<file path="src/rtl/spi_mem_loader_if.sv">
// -----------------------------------------------------------------------------
// spi_mem_loader_if
// Memory-side word port of the SPI memory loader. The loader drives the
// address, write data and strobes through the master modport; the memory
// (or the mux in front of the memory stage) connects through the slave
// modport and returns read data one clk after mem_re.
//
// Signals:
//   mem_addr   word address
//   mem_wdata  write data
//   mem_we     one-clk write strobe
//   mem_re     one-clk read strobe
//   mem_rdata  read data, valid the clk after mem_re
// -----------------------------------------------------------------------------
interface spi_mem_loader_if #(
  parameter int ADDR_W = 12,
  parameter int DATA_W = 32
);
  logic [ADDR_W-1:0] mem_addr;
  logic [DATA_W-1:0] mem_wdata;
  logic              mem_we;
  logic              mem_re;
  logic [DATA_W-1:0] mem_rdata;

  modport master (
    output mem_addr,
    output mem_wdata,
    output mem_we,
    output mem_re,
    input  mem_rdata
  );

  modport slave (
    input  mem_addr,
    input  mem_wdata,
    input  mem_we,
    input  mem_re,
    output mem_rdata
  );
endinterface

</file>
<file path="src/rtl/spi_mem_loader.sv">
// -----------------------------------------------------------------------------
// spi_mem_loader
// SPI mode-0 responder giving an external host word access to the CPU's
// unified memory. Frame (cs_n low): 8-bit command, 16-bit word address
// (low ADDR_W bits used), then any number of 32-bit words, MSB first.
//   0x02 WRITE : each received word is written, address auto-increments.
//   0x03 READ  : words are streamed out on miso (only with readback build).
//   other      : ignored until cs_n rises.
// The CPU is held in reset (cpu_hold) while a frame is in progress.
//
// Build option: define SPI_LOADER_READBACK_EN to include the READ path.
// Without it, 0x03 is treated as an unknown command, mem_re and miso are 0.
//
// Ports:
//   clk       system clock
//   reset     asynchronous active-low reset
//   sclk      SPI clock (asynchronous to clk)
//   cs_n      SPI chip select, active low
//   mosi      host-to-block serial data
//   miso      block-to-host serial data
//   cpu_hold  high while a frame is active; ORed into CPU reset
//   mem       memory port (spi_mem_loader_if master)
// -----------------------------------------------------------------------------
module spi_mem_loader #(
  parameter int ADDR_W = 12,
  parameter int DATA_W = 32
) (
  input  logic               clk,
  input  logic               reset,
  input  logic               sclk,
  input  logic               cs_n,
  input  logic               mosi,
  output logic               miso,
  output logic               cpu_hold,
  spi_mem_loader_if.master   mem
);

  typedef enum logic [2:0] {
    S_IDLE,
    S_CMD,
    S_ADDR,
    S_WDATA,
    S_RDATA,
    S_IGNORE
  } state_t;

  localparam logic [7:0] CMD_WRITE = 8'h02;
  localparam logic [7:0] CMD_READ  = 8'h03;

  state_t state_q, state_d;

  logic sclk_s1_q, sclk_s2_q, sclk_prev_q;
  logic cs_s1_q, cs_s2_q;
  logic mosi_s1_q, mosi_s2_q;
  logic rise_q;

  logic [5:0]        cnt_q, cnt_d;
  logic [7:0]        cmd_q, cmd_d;
  logic [ADDR_W-1:0] addr_q, addr_d;
  logic [DATA_W-1:0] wdata_q, wdata_d;
  logic              we_q, we_d;
  logic [31:0]       rx_sh_q, rx_sh_d;
  logic [31:0]       rx_next;

  assign rx_next = {rx_sh_q[30:0], mosi_s2_q};

`ifdef SPI_LOADER_READBACK_EN
  logic        fall_q;
  logic        re_q, re_d;
  logic        rd_pend_q, rd_pend_d;
  logic        shift_ok_q, shift_ok_d;
  logic        miso_q, miso_d;
  logic [31:0] tx_sh_q, tx_sh_d;
`endif

  // Synchronizers and registered sclk edge detect (3 clk pin-to-detection)
  always_ff @(posedge clk or negedge reset) begin
    if (!reset) begin
      sclk_s1_q   <= 1'b0;
      sclk_s2_q   <= 1'b0;
      sclk_prev_q <= 1'b0;
      cs_s1_q     <= 1'b1;
      cs_s2_q     <= 1'b1;
      mosi_s1_q   <= 1'b0;
      mosi_s2_q   <= 1'b0;
      rise_q      <= 1'b0;
    end else begin
      sclk_s1_q   <= sclk;
      sclk_s2_q   <= sclk_s1_q;
      sclk_prev_q <= sclk_s2_q;
      cs_s1_q     <= cs_n;
      cs_s2_q     <= cs_s1_q;
      mosi_s1_q   <= mosi;
      mosi_s2_q   <= mosi_s1_q;
      rise_q      <= sclk_s2_q & ~sclk_prev_q;
    end
  end

  // Frame FSM, counters and strobes
  always_comb begin
    state_d = state_q;
    cnt_d   = cnt_q;
    cmd_d   = cmd_q;
    addr_d  = addr_q;
    wdata_d = wdata_q;
    we_d    = 1'b0;
    rx_sh_d = rx_sh_q;
`ifdef SPI_LOADER_READBACK_EN
    re_d       = 1'b0;
    rd_pend_d  = 1'b0;
    shift_ok_d = shift_ok_q;
    tx_sh_d    = tx_sh_q;
    miso_d     = miso_q;
`endif

    // Address advances the clk after each strobe so it is stable during it.
    if (we_q) addr_d = addr_q + ADDR_W'(1);

    if (cs_s2_q) begin
      // cs_n high (or rising mid-word): drop any partial word silently.
      state_d = S_IDLE;
      cnt_d   = 6'd0;
    end else begin
      case (state_q)
        S_IDLE: begin
          state_d = S_CMD;
          cnt_d   = 6'd0;
        end
        S_CMD: begin
          if (rise_q) begin
            rx_sh_d = rx_next;
            if (cnt_q == 6'd7) begin
              cmd_d   = rx_next[7:0];
              cnt_d   = 6'd0;
              state_d = S_ADDR;
            end else begin
              cnt_d = cnt_q + 6'd1;
            end
          end
        end
        S_ADDR: begin
          if (rise_q) begin
            rx_sh_d = rx_next;
            if (cnt_q == 6'd15) begin
              addr_d = rx_next[ADDR_W-1:0];
              cnt_d  = 6'd0;
              if (cmd_q == CMD_WRITE) begin
                state_d = S_WDATA;
`ifdef SPI_LOADER_READBACK_EN
              end else if (cmd_q == CMD_READ) begin
                state_d = S_RDATA;
                re_d    = 1'b1;
`endif
              end else begin
                state_d = S_IGNORE;
              end
            end else begin
              cnt_d = cnt_q + 6'd1;
            end
          end
        end
        S_WDATA: begin
          if (rise_q) begin
            rx_sh_d = rx_next;
            if (cnt_q == 6'd31) begin
              we_d    = 1'b1;
              wdata_d = rx_next;
              cnt_d   = 6'd0;
            end else begin
              cnt_d = cnt_q + 6'd1;
            end
          end
        end
`ifdef SPI_LOADER_READBACK_EN
        S_RDATA: begin
          if (rise_q) begin
            shift_ok_d = 1'b1;
            if (cnt_q == 6'd31) begin
              re_d  = 1'b1;
              cnt_d = 6'd0;
            end else begin
              cnt_d = cnt_q + 6'd1;
            end
          end
          // The first falling edge after a load must not shift: the host
          // has not yet sampled the freshly loaded MSB.
          if (fall_q && shift_ok_q) begin
            tx_sh_d = {tx_sh_q[30:0], 1'b0};
            miso_d  = tx_sh_q[30];
          end
        end
`endif
        S_IGNORE: begin
        end
        default: begin
          state_d = S_IDLE;
          cnt_d   = 6'd0;
        end
      endcase
    end

`ifdef SPI_LOADER_READBACK_EN
    if (re_q) begin
      addr_d    = addr_q + ADDR_W'(1);
      rd_pend_d = 1'b1;
    end
    if (rd_pend_q && !cs_s2_q && state_q == S_RDATA) begin
      tx_sh_d    = mem.mem_rdata;
      miso_d     = mem.mem_rdata[31];
      shift_ok_d = 1'b0;
    end
    if (cs_s2_q || state_q != S_RDATA) miso_d = 1'b0;
`endif
  end

  always_ff @(posedge clk or negedge reset) begin
    if (!reset) begin
      state_q <= S_IDLE;
      cnt_q   <= 6'd0;
      cmd_q   <= 8'd0;
      addr_q  <= '0;
      wdata_q <= '0;
      we_q    <= 1'b0;
    end else begin
      state_q <= state_d;
      cnt_q   <= cnt_d;
      cmd_q   <= cmd_d;
      addr_q  <= addr_d;
      wdata_q <= wdata_d;
      we_q    <= we_d;
    end
  end

  // Shift registers carry data only; their contents are qualified by the FSM
  always_ff @(posedge clk) begin
    rx_sh_q <= rx_sh_d;
`ifdef SPI_LOADER_READBACK_EN
    tx_sh_q <= tx_sh_d;
`endif
  end

`ifdef SPI_LOADER_READBACK_EN
  always_ff @(posedge clk or negedge reset) begin
    if (!reset) begin
      fall_q     <= 1'b0;
      re_q       <= 1'b0;
      rd_pend_q  <= 1'b0;
      shift_ok_q <= 1'b0;
      miso_q     <= 1'b0;
    end else begin
      fall_q     <= ~sclk_s2_q & sclk_prev_q;
      re_q       <= re_d;
      rd_pend_q  <= rd_pend_d;
      shift_ok_q <= shift_ok_d;
      miso_q     <= miso_d;
    end
  end

  assign mem.mem_re = re_q;
  assign miso       = miso_q;
`else
  logic unused_rdata;
  assign unused_rdata = ^mem.mem_rdata;
  assign mem.mem_re   = 1'b0;
  assign miso         = 1'b0;
`endif

  assign mem.mem_addr  = addr_q;
  assign mem.mem_wdata = wdata_q;
  assign mem.mem_we    = we_q;
  assign cpu_hold      = ~cs_s2_q;

endmodule

</file>
<file path="src/flat_wrapper.sv">
// flat-port wrapper written by rule: the top's interface ports become plain ports
module spi_mem_loader_flat 
#(
  parameter int ADDR_W = 12,
  parameter int DATA_W = 32
)
  (clk, reset, sclk, cs_n, mosi, miso, cpu_hold, mem_mem_addr, mem_mem_wdata, mem_mem_we, mem_mem_re, mem_mem_rdata);
  spi_mem_loader_if #(.ADDR_W(ADDR_W), .DATA_W(DATA_W)) mem_i ();
  input  logic clk;
  input  logic reset;
  input  logic sclk;
  input  logic cs_n;
  input  logic mosi;
  output logic miso;
  output logic cpu_hold;
  output wire logic [$bits(mem_i.mem_addr)-1:0] mem_mem_addr;
  output wire logic [$bits(mem_i.mem_wdata)-1:0] mem_mem_wdata;
  output wire logic [$bits(mem_i.mem_we)-1:0] mem_mem_we;
  output wire logic [$bits(mem_i.mem_re)-1:0] mem_mem_re;
  input wire logic [$bits(mem_i.mem_rdata)-1:0] mem_mem_rdata;
  assign mem_mem_addr = mem_i.mem_addr;
  assign mem_mem_wdata = mem_i.mem_wdata;
  assign mem_mem_we = mem_i.mem_we;
  assign mem_mem_re = mem_i.mem_re;
  assign mem_i.mem_rdata = mem_mem_rdata;
  spi_mem_loader #(.ADDR_W(ADDR_W), .DATA_W(DATA_W)) u_core (.clk(clk), .reset(reset), .sclk(sclk), .cs_n(cs_n), .mosi(mosi), .miso(miso), .cpu_hold(cpu_hold), .mem(mem_i));
endmodule
</file>
<file path="config.mk">
export PLATFORM = asap7
export DESIGN_NAME = spi_mem_loader_flat
export DESIGN_NICKNAME = d
export VERILOG_FILES = /design/src/rtl/spi_mem_loader_if.sv /design/src/rtl/spi_mem_loader.sv /design/src/flat_wrapper.sv
export SDC_FILE = /design/constraint.sdc
export NUM_CORES = 1
export LEC_CHECK = 0
export BUFFER_PORTS_ARGS = -buffer_cell BUFx2_ASAP7_75t_R
export CORE_ASPECT_RATIO = 1.25
export CORE_MARGIN = 1
export CORE_UTILIZATION = 57
export CORNER = WC
export DETAILED_ROUTE_END_ITERATION = 10
export MAX_ROUTING_LAYER = M5
export PLACE_DENSITY_LB_ADDON = 0.15
export SETUP_SLACK_MARGIN = 30.0
export SYNTH_ARGS = -nofsm -noshare
export SYNTH_HDL_FRONTEND = slang
export SYNTH_SLANG_ARGS = --single-unit
</file>
<file path="constraint.sdc">
# times in ps, capacitances in fF
create_clock -name clk -period 555 [get_ports clk]
set_input_delay 0 -clock clk [delete_from_list [all_inputs] [get_ports clk]]
set_output_delay 0 -clock clk [all_outputs]
set_load 2 [all_outputs]
</file>
<file path="asap7_excerpts/config.mk">
# From asap7/config.mk (excerpt)
# A value set with ?= is a default, which the design's own settings replace.
export DONT_USE_CELLS          = *x1p*_ASAP7* *xp*_ASAP7*
export DONT_USE_CELLS          += SDF* ICG*
export IO_PLACER_H             ?= M4
export IO_PLACER_V             ?= M5
export PLACE_DENSITY ?= 0.60
export MIN_ROUTING_LAYER       ?= M2
export MIN_CLK_ROUTING_LAYER   ?= M4
export MAX_ROUTING_LAYER       ?= M7
</file>
<file path="asap7_excerpts/tech.lef">
# From asap7/lef/asap7_tech_1x_201209.lef (excerpt)
LAYER M2
  TYPE ROUTING ;
  DIRECTION HORIZONTAL ;
  WIDTH 0.018 ;
  PITCH 0.045 0.036 ;
END M2
LAYER M3
  TYPE ROUTING ;
  DIRECTION VERTICAL ;
  PITCH 0.036 ;
  WIDTH 0.018 ;
END M3
LAYER M4
  TYPE ROUTING ;
  DIRECTION HORIZONTAL ;
  PITCH 0.048 ;
  WIDTH 0.024 ;
END M4
LAYER M5
  TYPE ROUTING ;
  DIRECTION VERTICAL ;
  PITCH 0.048 ;
  WIDTH 0.024 ;
END M5
LAYER M6
  TYPE ROUTING ;
  DIRECTION HORIZONTAL ;
  PITCH 0.064 ;
  WIDTH 0.032 ;
END M6
LAYER M7
  TYPE ROUTING ;
  DIRECTION VERTICAL ;
  PITCH 0.064 ;
  WIDTH 0.032 ;
  TYPE ROUTING ;
  DIRECTION VERTICAL ;
END M7
# From asap7/lef/asap7sc7p5t_28_R_1x_220121a.lef (excerpt)
SITE asap7sc7p5t
  CLASS CORE ;
  SIZE 0.054 BY 0.270 ;
END asap7sc7p5t
</file>
<file path="asap7_excerpts/setRC.tcl">
# From asap7/setRC.tcl (excerpt)
# kohm/um and fF/um, for estimates until the routed wires are extracted.
set_layer_rc -layer M2 -resistance 4.62311E-02 -capacitance 1.84542E-01
set_layer_rc -layer M3 -resistance 3.63251E-02 -capacitance 1.53955E-01
set_layer_rc -layer M4 -resistance 2.03083E-02 -capacitance 1.89434E-01
set_layer_rc -layer M5 -resistance 1.93005E-02 -capacitance 1.71593E-01
set_layer_rc -layer M6 -resistance 1.18619E-02 -capacitance 1.76146E-01
set_layer_rc -layer M7 -resistance 1.25311E-02 -capacitance 1.47030E-01
set_wire_rc -signal -resistance 3.23151E-02 -capacitance 1.73323E-01
set_wire_rc -clock -resistance 5.13971E-02 -capacitance 1.44549E-01
</file>
<file path="asap7_excerpts/cells.lib">
/* Excerpt of the cell library that the flow read, with its values unchanged. Cells: for some kinds
   of gate, the type with the most instances after synthesis of the first run. It also covers part
   of the worst setup path after layout of the first run. Some of that path's arcs have their delay
   table, with only the index points near the path's slews and loads. The other tables are samples,
   cut to their first index points. Units and nominal conditions, the same in each file, are given
   once. Everything else is left out. */
/* asap7/lib/NLDM/asap7sc7p5t_AO_RVT_SS_nldm_211120.lib.gz */
library (asap7sc7p5t_AO_RVT_SS_nldm_211120) {
  delay_model : table_lookup;
  capacitive_load_unit (1,ff);
  leakage_power_unit : "1pW";
  time_unit : "1ps";
  voltage_unit : "1V";
  input_threshold_pct_fall : 50;
  input_threshold_pct_rise : 50;
  nom_temperature : 100;
  nom_voltage : 0.63;
  output_threshold_pct_fall : 50;
  output_threshold_pct_rise : 50;
  slew_lower_threshold_pct_fall : 10;
  slew_lower_threshold_pct_rise : 10;
  slew_upper_threshold_pct_fall : 90;
  slew_upper_threshold_pct_rise : 90;
  operating_conditions (PVT_0P63V_100C) {
    process : 1;
    temperature : 100;
    voltage : 0.63;
  }
  cell (AOI21x1_ASAP7_75t_R) {
    area : 0.11664;
    leakage_power () {
      value : 1808.77;
    }
    pin (Y) {
      direction : output;
      function : "(!A1 * !B) + (!A2 * !B)";
    }
    pin (A1) {
      direction : input;
      capacitance : 1.02945;
      rise_capacitance : 1.02081;
      fall_capacitance : 1.02945;
    }
    pin (A2) {
      direction : input;
      capacitance : 0.885352;
      rise_capacitance : 0.885352;
      fall_capacitance : 0.883103;
    }
    pin (B) {
      direction : input;
      capacitance : 1.06635;
      rise_capacitance : 1.06635;
      fall_capacitance : 1.06424;
    }
  }
}
/* asap7/lib/NLDM/asap7sc7p5t_INVBUF_RVT_SS_nldm_220122.lib.gz */
library (asap7sc7p5t_INVBUF_RVT_SS_nldm_211120) {
  lu_table_template (delay_template_7x7_x1) {
    variable_1 : input_net_transition;
    variable_2 : total_output_net_capacitance;
  }
  cell (BUFx3_ASAP7_75t_R) {
    area : 0.08748;
    pin (Y) {
      direction : output;
      function : "A";
      timing () {
        related_pin : "A";
        timing_sense : positive_unate;
        timing_type : combinational;
        cell_fall (delay_template_7x7_x1) {
          index_1 ("40, 80, 160");
          index_2 ("2.88, 5.76, 11.52");
          values ( \
            "40.4033, 46.0787, 56.0753", \
            "51.3206, 57.2445, 67.4644", \
            "65.5229, 72.0153, 82.5057" \
          );
        }
      }
    }
    pin (A) {
      direction : input;
      capacitance : 0.587707;
      rise_capacitance : 0.587656;
      fall_capacitance : 0.587707;
    }
  }
  cell (INVx1_ASAP7_75t_R) {
    area : 0.04374;
    leakage_power () {
      value : 707.158;
    }
    pin (Y) {
      direction : output;
      function : "!A";
    }
    pin (A) {
      direction : input;
      capacitance : 0.578766;
      rise_capacitance : 0.578766;
      fall_capacitance : 0.578112;
    }
  }
}
/* asap7/lib/NLDM/asap7sc7p5t_SEQ_RVT_SS_nldm_220123.lib */
library (asap7sc7p5t_SEQ_RVT_SS_nldm_220123) {
  lu_table_template (delay_template_7x7) {
    variable_1 : input_net_transition;
    variable_2 : total_output_net_capacitance;
  }
  power_lut_template (passive_power_template_7x1) {
    variable_1 : input_transition_time;
  }
  cell (DFFASRHQNx1_ASAP7_75t_R) {
    area : 0.37908;
    leakage_power () {
      value : 4004.39;
    }
    pin (QN) {
      direction : output;
      function : "IQN";
      timing () {
        related_pin : "CLK";
        timing_sense : non_unate;
        timing_type : rising_edge;
        cell_fall (delay_template_7x7) {
          index_1 ("40, 80");
          index_2 ("5.76, 11.52, 23.04");
          values ( \
            "136.878, 169.595, 227.733", \
            "147.952, 180.674, 238.76" \
          );
        }
      }
    }
    pin (CLK) {
      direction : input;
      capacitance : 0.433982;
      rise_capacitance : 0.433982;
      fall_capacitance : 0.433396;
      internal_power () {
        when : "(!D * !RESETN * !SETN * !QN)";
        rise_power (passive_power_template_7x1) {
          index_1 ("5, 10, 20");
          values ( \
            "0.212268, 0.210696, 0.208206" \
          );
        }
      }
    }
    pin (D) {
      direction : input;
      capacitance : 0.527811;
      rise_capacitance : 0.527811;
      fall_capacitance : 0.521693;
    }
    pin (RESETN) {
      direction : input;
      capacitance : 0.704025;
      rise_capacitance : 0.704025;
      fall_capacitance : 0.701066;
    }
    pin (SETN) {
      direction : input;
      capacitance : 1.02641;
      rise_capacitance : 1.02641;
      fall_capacitance : 1.0259;
    }
    ff (IQN,IQNN) {
      clear : "!SETN";
      clocked_on : "CLK";
      next_state : "!D";
      preset : "!RESETN";
    }
  }
}
/* asap7/lib/NLDM/asap7sc7p5t_SIMPLE_RVT_SS_nldm_211120.lib.gz */
library (asap7sc7p5t_SIMPLE_RVT_SS_nldm_211120) {
  lu_table_template (delay_template_7x7_x1) {
    variable_1 : input_net_transition;
    variable_2 : total_output_net_capacitance;
  }
  cell (AND2x2_ASAP7_75t_R) {
    area : 0.08748;
    leakage_power () {
      value : 2258.46;
    }
    pin (Y) {
      direction : output;
      function : "(A * B)";
      timing () {
        related_pin : "B";
        timing_sense : positive_unate;
        timing_type : combinational;
        cell_fall (delay_template_7x7_x1) {
          index_1 ("40, 80, 160, 320");
          index_2 ("1.44, 2.88, 5.76, 11.52");
          values ( \
            "40.9098, 45.5245, 53.4123, 67.8477", \
            "52.0512, 57.0897, 65.2995, 79.9126", \
            "67.3305, 72.7524, 81.4372, 96.4364", \
            "87.5312, 93.6967, 103.125, 118.586" \
          );
        }
      }
    }
    pin (A) {
      direction : input;
      capacitance : 0.447496;
      rise_capacitance : 0.447496;
      fall_capacitance : 0.437154;
    }
    pin (B) {
      direction : input;
      capacitance : 0.490388;
      rise_capacitance : 0.489888;
      fall_capacitance : 0.490388;
    }
  }
  cell (OR3x1_ASAP7_75t_R) {
    area : 0.08748;
    pin (Y) {
      direction : output;
      function : "(A) + (B) + (C)";
      timing () {
        related_pin : "C";
        timing_sense : positive_unate;
        timing_type : combinational;
        cell_fall (delay_template_7x7_x1) {
          index_1 ("10, 20, 40, 80");
          index_2 ("5.76, 11.52");
          values ( \
            "74.3498, 102.966", \
            "76.32, 104.954", \
            "79.9924, 108.598", \
            "86.4769, 115.17" \
          );
        }
      }
    }
    pin (A) {
      direction : input;
      capacitance : 0.549179;
      rise_capacitance : 0.549179;
      fall_capacitance : 0.548439;
    }
    pin (B) {
      direction : input;
      capacitance : 0.510903;
      rise_capacitance : 0.504309;
      fall_capacitance : 0.510903;
    }
    pin (C) {
      direction : input;
      capacitance : 0.511424;
      rise_capacitance : 0.50249;
      fall_capacitance : 0.511424;
    }
  }
}
</file>
# Cells and area after synthesis of the first run, for the excerpt's cell types
# synth_cells_by_type
lib_cell	n	area_um2
DFFASRHQNx1	70	26.536
INVx1	60	2.624
AND2x2	45	3.937
AOI21x1	42	4.899
OR3x1	8	0.700
BUFx3	7	0.612
types not in the excerpt (29)	205	26.229
total	437	65.537

# Worst setup path after layout of the first run, arc by arc
# Loads are pin plus wire capacitance. Wire resistance can move a delay away from a plain table lookup.
# layout_launch
kind	register -> register
launch_clock_arrival_ps	95.5
# layout_arcs
lib_cell	pins	edges	input_wire_delay_ps	in_slew_ps	fanout	output_load_fF	cell_delay_ps	out_arrival_ps
DFFASRHQNx1	CLK to QN	rise to fall	0.0	43.2	10	7.70	148.1	243.5
AND2x2	B to Y	fall to fall	1.3	109.6	5	4.88	68.4	313.2
OR3x1	C to Y	fall to fall	0.8	36.3	16	10.95	103.9	417.9
BUFx3	A to Y	fall to fall	2.6	126.2	17	10.59	73.6	494.0
AND2x2	B to Y	fall to fall	2.2	48.7	1	1.19	42.5	538.7
AOI21x1	B to Y	fall to rise	0.1	16.4	1	0.65	17.9	556.8
# layout_path_end
arrival_time_ps	556.8
t_required_ps	626.4
slack_ps	69.6

==> impl_metrics.yaml, run 1 <==
run_status:
  outcome: "complete, but fails checks"
  violations: "hold timing"
power:
  p_sw_share_pct: 28.3
  leakage_nw: 902
  powerDensity_nw_per_um2: 3330
  peakVddDrop_uv: 1280
  p_switching_w: 0.0000730
  cell_internal_pwr_w: 0.000184
  comb_power_share_pct: 8.2
  seq_power_share_pct: 50.9
  power_frac_clock_pct: 40.9
cts:
  cts_tree: "done"
  max-clock-path-buffers: 2
  cts_setup_buffers: 0
  clk_pin_slew_worst_paths_ps: 43
  insertion_delay_ps: 96
  cts_root_buffer: "BUFx4"
  numClockSinks: 101
  cts_hold_buf: 19
  htree_num_levels: 3
  cts_inserted_buffers: 9
detailed_routing:
  ant_nets: 0
  via_count: 4018
  avgViaCountPerCell: 6.02
  firstDrtPassIters: 2
  wl_per_cell_um: 1.54
  totalWireLength_mm: 1.03
  drc: 0
  drtIter0Drc: 81
synth:
  ys_seq_elements: 101
  synth_area_um2: 65.5
  synth.avg_cell_area_um2: 0.150
  yosys.area.top_type: "DFFASRHQNx1"
  ys_seq_area_share_pct: 54.3
  yosysWarnings: 1
  async_flop_share_pct: 69.3
  synthTopCellsByCount: "DFFASRHQNx1 (70), INVx1 (60), AND2x2 (45), AOI21x1 (42), NAND2x1 (40)"
  syn_inst: 437
  synth_most_common_cell: "DFFASRHQNx1"
  synthFlopType: "DFFASRHQNx1"
  synth_top_area_share_pct: 40.5
  synth_cell_types: 35
  synth_top_cells_by_area: "DFFASRHQNx1 (40%), DFFHQNx1 (14%), AOI21x1 (7.5%)"
worst_setup_path:
  worst-endpoint-required_ps: 626
  path_max_fanout: 17
  cp_num_buf_inv: 1
  end_kind: "register"
  cpMostUsedCell: "AND2x2"
  slowest_delay_ps: 148
  cp.arrival_ps: 557
  path_cells: "AND2x2 > OR3x1 > BUFx3 > AND2x2 > AOI21x1"
  r2r_cells: 5
  crit_path_start_kind: "register"
  cp.depth: 5
  crit_slowest_cell: "DFFASRHQNx1"
  cp_top_family: "simple AND/OR/NAND/NOR gates"
  crit_type: "reg2reg"
layout:
  area_delta_synth_final_pct: 18.2
  fillers: 627
  diodes: 0
  drive_gt1_share_pct: 33.5
  fin_util_pct: 68.2
  fin_nets: 611
  finish.instance_area_um2: 77.5
  fin_cells: 667
timing:
  tightest_slew_ps: 168
  fin_crit_sh_pct: 87.5
  relSlewSlack_pct: 47.4
  setup_viol: 0
  fin_worst_skew_ps: 7.43
  rsz0062_at_grt: "false"
  hold_ws_ps: -5.39
  timing.fmax_ghz: 2.06
  min_period_ps: 485
  slew_viol_final: 0
  tns_ps: 0
  finalHoldViolations: 5
die:
  fp.dieW_um: 11.6
  rows: 44
  io_pins: 85
  die_area_um2: 162
  core_um2: 114
  die_h_um: 14.0
  initial_utilization_pct: 57.7
placement:
  place_hpwl_um: 719
  port_buffers: 50
  postPlaceCellArea_um2: 74.0
  dp.cells: 632
  gp_congestion: 0.611
grt:
  grt_pass1_vias: 3943
  grt_max_degree: 46
  overflow: 0
  grt_pass1_wl_mm: 1.73
  grtUsageTotal_pct: 10.5
worst_hold_path:
  hp-class: "in2async"
run:
  maxCapViolCount: 0
-- cell families (layout without fill, tap and decap cells) --
logic type | count (synthesis) | after routing | synth area share, %
compound gates | 106 | 106 | 17.8
other cells | 2 | 72 | 0.133
xor+xnor | 8 | 8 | 2.00
flops | 101 | 101 | 54.3
buf+inv | 83 | 155 | 6.72
simple gates | 137 | 137 | 19.1
-- through the flow --
stage                     total power, W  worst slack (ps)
after floorplan                 0.000150               118
after global placement          0.000155              81.9
after detailed placement        0.000155              82.4
after CTS                       0.000258              72.7
after global routing            0.000265              53.2
final                           0.000258              69.6
-- worst paths after layout --
check	from	end	slack [ps]
worst min register to register	u_core.cs_s1_q	u_core.cs_s2_q	68
worst max register to register	u_core.state_q[1]	u_core.rx_sh_q[4]	70
max in group asynchronous	reset	u_core.cs_s1_q	471
worst min-delay path	reset	u_core.state_q[0]	-5
worst max-delay path	u_core.state_q[1]	u_core.rx_sh_q[4]	70
min in group clk	cs_n	u_core.cs_s1_q	27
-- layout make-up --
class | count | area, um^2 | area share (%)
Sequential cell | 101 | 35.6 | 45.9
Multi-Input combinational cell | 251 | 25.5 | 32.9
Timing Repair Buffer | 79 | 6.04 | 7.79
Tie cell | 72 | 3.15 | 4.07
Inverter | 60 | 2.62 | 3.39
Tap cell | 88 | 2.57 | 3.31
Clock buffer | 15 | 1.94 | 2.50
Clock inverter | 1 | 0.102 | 0.132
-- layout by cell type (no fill, tap or decap), drive strengths merged, types with 2 or more instances in the layout --
master / instances
NAND2: 40
TIEHI: 70
AOI21: 42
XNOR2: 7
OR3: 8
TIELO: 2
INV: 61
AND2: 45
BUF: 94
AND5: 2
OA21: 38
OAI22: 2
AND3: 4
DFFHQN: 31
NOR2: 18
OR5: 2
OR2: 5
AND4: 2
OR4: 8
AO21: 14
OAI21: 5
NOR3: 2
DFFASRHQN: 70
-- sequential cells by signal, indices dropped and copies added, names as in the netlist --
name	count
u_core.rx_sh_q	31
u_core.rise_q	1
u_core.mem.mem_wdata	32
u_core.state_q	3
u_core.sclk_prev_q	1
u_core.cs_s1_q	1
u_core.sclk_s1_q	1
u_core.mem.mem_addr	12
u_core.mem.mem_we	1
u_core.sclk_s2_q	1
u_core.cnt_q	6
u_core.cmd_q	8
u_core.mosi_s1_q	1
u_core.mosi_s2_q	1
u_core.cs_s2_q	1
-- tightest hold or removal path, cell delays in order --
cell and delay (ps):
BUFx2 19, BUFx2 23, BUFx2 23, BUFx3 26
BUFx6f 51
-- routing by layer --
metal  part of all wire (%)  global-route usage, %  wire [um]
M2                       40                   17.8        414
M3                       50                   16.6        519
M4                      5.6                   2.17         58
M5                      3.5                   3.06         36
M6                        0                      -          0
M7                        0                      -          0
-- power by group through the flow --
stage	Clock (W)	Sequential [W]	Combinational, W
4_1_cts	0.000106	0.000131	0.0000211
2_1_floorplan	0	0.000134	0.0000156
3_3_place_gp	0	0.000136	0.0000189
6_report	0.000105	0.000131	0.0000213
5_1_grt	0.000111	0.000132	0.0000225
3_5_place_dp	0	0.000136	0.0000191
No activity file was read; power rests on OpenSTA's default activity.
==> run 2, diff against run 1 <==
- CORE_MARGIN: 1 -> unset
- CORE_UTILIZATION: 57 -> 58
- CTS_BUF_LIST: unset -> BUFx8_ASAP7_75t_R
==> run 2 against run 1 <==
Net effect:
- the run now ends clean
- total power rose by 0.70%
- clock skew down 2.2 ps
- register-to-register slack better by 5 ps
- sequential share of layout area about the same
- via count is 0.30% higher
- worst hold slack improved by 27 ps
- largest power group unchanged
- fmax rose by 1.0%
- critical path depth unchanged
- critical path type unchanged
==> impl_metrics.yaml, run 2 (synthesized netlist as in run 1, its figures left out) <==
layout:
  final_common_cell: "BUFx2"
  fin_nets: 609
  area_delta_synth_final_pct: 18.1
  diodes: 0
  drive_gt1_share_pct: 33.3
  final_cell_mix: "BUFx2 (71), DFFASRHQNx1 (70), TIEHIx1 (70)"
  largest_reg_flops: 32
grt:
  grt_pass1_wl_mm: 1.75
  grt_max_degree: 53
  grtUsageTotal_pct: 10.7
  grt_pass1_vias: 3875
  overflow: 0
worst_setup_path:
  end_kind: "register"
  path_cells: "OR4x1 > OR3x1 > BUFx6f > NOR2x1 > OR2x2"
  rr_endpoint: "u_core.mem.mem_addr[5]"
  slowest_delay_ps: 125
  cp_num_buf_inv: 1
  crit_path_start_kind: "register"
  crit_slowest_cell: "DFFASRHQNx1"
  cp.arrival_ps: 528
  worst-endpoint-required_ps: 603
  r2r_cells: 5
  r2r-start: "u_core.cnt_q[1]"
  cp_top_family: "simple AND/OR/NAND/NOR gates"
  r2r_slack_ps: 75
  path_max_fanout: 15
  crit_type: "reg2reg"
power:
  peakVddDrop_uv: 2120
  leakage_nw: 900
  powerDensity_nw_per_um2: 3360
detailed_routing:
  wl_per_cell_um: 1.54
  drc: 0
  via_count: 4030
  firstDrtPassIters: 4
  avgViaCountPerCell: 6.08
  ant_nets: 0
  drtIter0Drc: 118
  totalWireLength_mm: 1.02
timing:
  finalHoldViolations: 0
  rsz0062_at_grt: "false"
  timing.fmax_ghz: 2.08
  relSlewSlack_pct: 41.2
  slew_viol_final: 0
  setup_viol: 0
  fin_worst_skew_ps: 5.26
  fin_crit_sh_pct: 86.6
  tns_ps: 0
  worst_slack_ps: 74.6
  min_period_ps: 480
  tightest_slew_ps: 188
die:
  die_h_um: 13.9
  die_area_um2: 160
  initial_utilization_pct: 59.7
  fp.dieW_um: 11.5
  io_pins: 85
  rows: 43
  core_um2: 110
worst_hold_path:
  hp-class: "in2async"
cts:
  insertion_delay_ps: 78
  cts_tree: "done"
  numClockSinks: 101
  htree_num_levels: 3
  cts_inserted_buffers: 9
  cts_root_buffer: "BUFx8"
  max-clock-path-buffers: 2
  clk_pin_slew_worst_paths_ps: 28
placement:
  pre_cts_ws_ps: 83.3
  place_hpwl_um: 712
  port_buffers: 50
  gp_congestion: 0.610
run:
  maxCapViolCount: 0
run_status:
  outcome: "complete, no violations"
run 2: changes by cell type in the layout (fill, tap and decap cells not counted):
cell | previous run | this run
BUFx4 | 9 | 0
BUFx8 | 0 | 9
INVx3 | 0 | 4
BUFx2 | 74 | 71
BUFx4f | 2 | 0
INVx6 | 0 | 2
BUFx10 | 1 | 0
BUFx24 | 1 | 0
BUFx3 | 4 | 3
INVx4 | 0 | 1
INVx5 | 1 | 0
run 2: area by class of cell:
class / instances / area [um^2]
Sequential cell: 101 / 35.6
Fill cell: 590 / 32.3
Multi-Input combinational cell: 251 / 25.5
Timing Repair Buffer: 77 / 5.88
Tie cell: 72 / 3.15
Inverter: 60 / 2.62
Tap cell: 86 / 2.51
Clock buffer: 9 / 1.57
Clock inverter: 7 / 0.612
run 2: what timing repair did:
action | CTS | global route
hold buffers | 18 | 0
hold endpoints to repair | 51 | 0
setup buffers | 0 | 0
run 2: worst max-delay path by stage:
stage | from | to | cells past startpoint
floorplan | u_core.cnt_q[1] | u_core.state_q[2] | 6
global placement | u_core.cnt_q[1] | u_core.mem.mem_addr[5] | 5
detailed placement | u_core.cnt_q[1] | u_core.mem.mem_addr[5] | 5
CTS | u_core.cnt_q[1] | u_core.mem.mem_addr[5] | 5
global route | u_core.cnt_q[1] | u_core.mem.mem_addr[5] | 5
finish | u_core.cnt_q[1] | u_core.mem.mem_addr[5] | 5
run 2: tightest hold or removal path, stage by stage:
cell and delay (ps):
BUFx2 19, BUFx2 22, BUFx2 22, BUFx2 23
BUFx3 26, BUFx2 31
run 2: report_power, final:
part           internal [W]  switching, W  total [W]
combinational    0.00000815     0.0000123  0.0000211
clock             0.0000485     0.0000583   0.000107
sequential         0.000125    0.00000676   0.000132
total              0.000181     0.0000773   0.000260
run 2: layer usage:
layer	GRT usage (%)	wire length, um	share of wire (%)	up-vias
M3	16.6	528	52	168
M2	18.0	389	38	2233
M4	2.18	62	6.1	43
M6	-	0	0	0
M7	-	0	0	-
M5	3.30	38	3.7	0
M1	-	-	-	1586
run 2: per-stage QoR:
stage | cell area [um^2] | hold slack (ps) | cells | power, W | utilization (%)
after global placement | 73.8 | 6.71 | 629 | 0.000154 | 67.3
after CTS | 77.4 | 19.6 | 663 | 0.000261 | 70.5
after global routing | 77.4 | 20.6 | 663 | 0.000268 | 70.5
after floorplan | 68.6 | -42.8 | 507 | 0.000150 | -
after detailed placement | 73.8 | 6.91 | 629 | 0.000155 | 67.3
final | 77.4 | 21.2 | 663 | 0.000260 | 70.5
==> run 3, diff against run 2 <==
- CORE_UTILIZATION: 58 -> 53
- clock period: 555 -> 390 ps (I/O delays scaled with it)
==> run 3 against run 2 <==
Net effect:
- the run now ends with setup timing unresolved
- total power grew 52%
- critical endpoint is now u_core.mem.mem_addr[11]
- flip-flop and latch count did not move
- routed wire length up 19%
==> impl_metrics.yaml, run 3 (synthesized netlist as in run 1, its figures left out) <==
layout:
  final_common_cell: "BUFx2"
  finish.instance_area_um2: 86.2
  fillers: 604
  diodes: 0
  drive_gt1_share_pct: 41.6
  multiInputGateArea_um2: 27.6
  largest_reg_flops: 32
  area_delta_synth_final_pct: 31.5
  fin_nets: 667
  final_cell_mix: "BUFx2 (92), DFFASRHQNx1 (70), TIEHIx1 (70)"
  seqCellArea_um2: 35.6
timing:
  min_period_ps: 399
  finalHoldViolations: 0
  tns_ps: -231
  tightest_slew_ps: 213
  fin_crit_sh_pct: 102
  slew_viol_final: 0
  setup_viol: 53
  timing.fmax_ghz: 2.51
  worst_slack_ps: -9.18
  rsz0062_at_grt: "true"
  relSlewSlack_pct: 33.5
  fin_worst_skew_ps: 5.27
power:
  peakVddDrop_uv: 2010
  power_w: 0.000394
  leakage_nw: 1160
  powerDensity_nw_per_um2: 4570
detailed_routing:
  wl_per_cell_um: 1.67
  via_count: 4360
  firstDrtPassIters: 2
  drc: 0
  avgViaCountPerCell: 6.01
  ant_nets: 0
  drtIter0Drc: 63
  totalWireLength_mm: 1.21
worst_setup_path:
  crit_type: "reg2reg"
  cp_top_family: "simple AND/OR/NAND/NOR gates"
  worst-endpoint-required_ps: 439
  crit_slowest_cell: "DFFASRHQNx1"
  cp_num_buf_inv: 0
  slowest_delay_ps: 93
  cp.arrival_ps: 448
  end_kind: "register"
  crit_path_start_kind: "register"
  path_cells: "OR5x2 > OR4x2 > OR3x1 > XNOR2x1 > AO21x2"
  path_max_fanout: 4
die:
  rows: 45
  io_pins: 85
  core_um2: 120
  fp.dieW_um: 11.9
  die_area_um2: 172
  initial_utilization_pct: 54.6
  die_h_um: 14.4
cts:
  insertion_delay_ps: 78
  max-clock-path-buffers: 2
  numClockSinks: 101
  cts_inserted_buffers: 9
  cts_tree: "done"
  clk_pin_slew_worst_paths_ps: 28
  htree_num_levels: 3
  cts_root_buffer: "BUFx8"
placement:
  postPlaceCellArea_um2: 77.1
  place_hpwl_um: 810
  gp_congestion: 0.565
  port_buffers: 50
run_status:
  outcome: "complete, but fails checks"
  violations: "setup timing"
grt:
  grt_pass1_vias: 4261
  overflow: 0
  grtUsageTotal_pct: 11.6
  grt_max_degree: 31
  grt_pass1_wl_mm: 1.99
run:
  maxCapViolCount: 0
worst_hold_path:
  hp-class: "in2async"
## run 3: final cells by class
class | instances | share of cell area, %
Clock buffer | 11 | 2.23
Clock inverter | 5 | 0.491
Inverter | 60 | 3.06
Multi-Input combinational cell | 251 | 32.0
Sequential cell | 101 | 41.3
Tap cell | 90 | 3.05
Tie cell | 72 | 3.65
Timing Repair Buffer | 135 | 14.2
## run 3: per-stage QoR
stage	setup WS (ps)	hold slack (ps)	util [%]	cells
2_1_floorplan	-33.0	-42.8	-	507
3_3_place_gp	-5.05	6.73	64.2	668
3_5_place_dp	-11.2	7.06	64.2	668
4_1_cts	-10.0	17.9	70.1	719
5_1_grt	-18.2	18.5	71.8	725
6_report	-9.18	17.2	71.8	725
## run 3: tightest hold or removal path, stage by stage
cell and delay, ps:
BUFx2 19, BUFx2 22, BUFx2 23, BUFx3 25
BUFx3 55
## run 3: power breakdown
| part | switching [W] | internal [W] |
|---|---|---|
| combinational | 0.0000223 | 0.0000213 |
| sequential | 0.00000920 | 0.000178 |
| clock | 0.0000820 | 0.0000800 |
## run 3: worst paths after layout
check | slack (ps) | startpoint | end | cells past startpoint
max in group asynchronous | 231 | reset | u_core.cs_s1_q | 5
hold reg to reg | 67 | u_core.cs_s1_q | u_core.cs_s2_q | 1
hold / removal | 17 | reset | u_core.mem.mem_wdata[16] | 5
setup / recovery | -9 | u_core.mem.mem_addr[3] | u_core.mem.mem_addr[11] | 5
setup reg to reg | -9 | u_core.mem.mem_addr[3] | u_core.mem.mem_addr[11] | 5
min in group clk | 25 | cs_n | u_core.cs_s1_q | 5
## run 3: timing repair
item | 4_1_cts | 5_1_grt
endpoints found under the hold margin | 33 | 0
endpoints found under the setup margin | 91 | 92
gates cloned | 7 | 2
pin swaps | 13 | 10
gates resized for setup | 53 | 23
setup buffers | 12 | 4
hold buffers | 16 | 0
## run 3: metal layers
metal | routed length, um | track usage, % | vias up
M1 | - | - | 1700
M2 | 440 | 19.8 | 2405
M3 | 643 | 18.6 | 212
M4 | 82 | 2.00 | 43
M5 | 47 | 3.39 | 0
M6 | 0 | - | 0
M7 | 0 | - | -
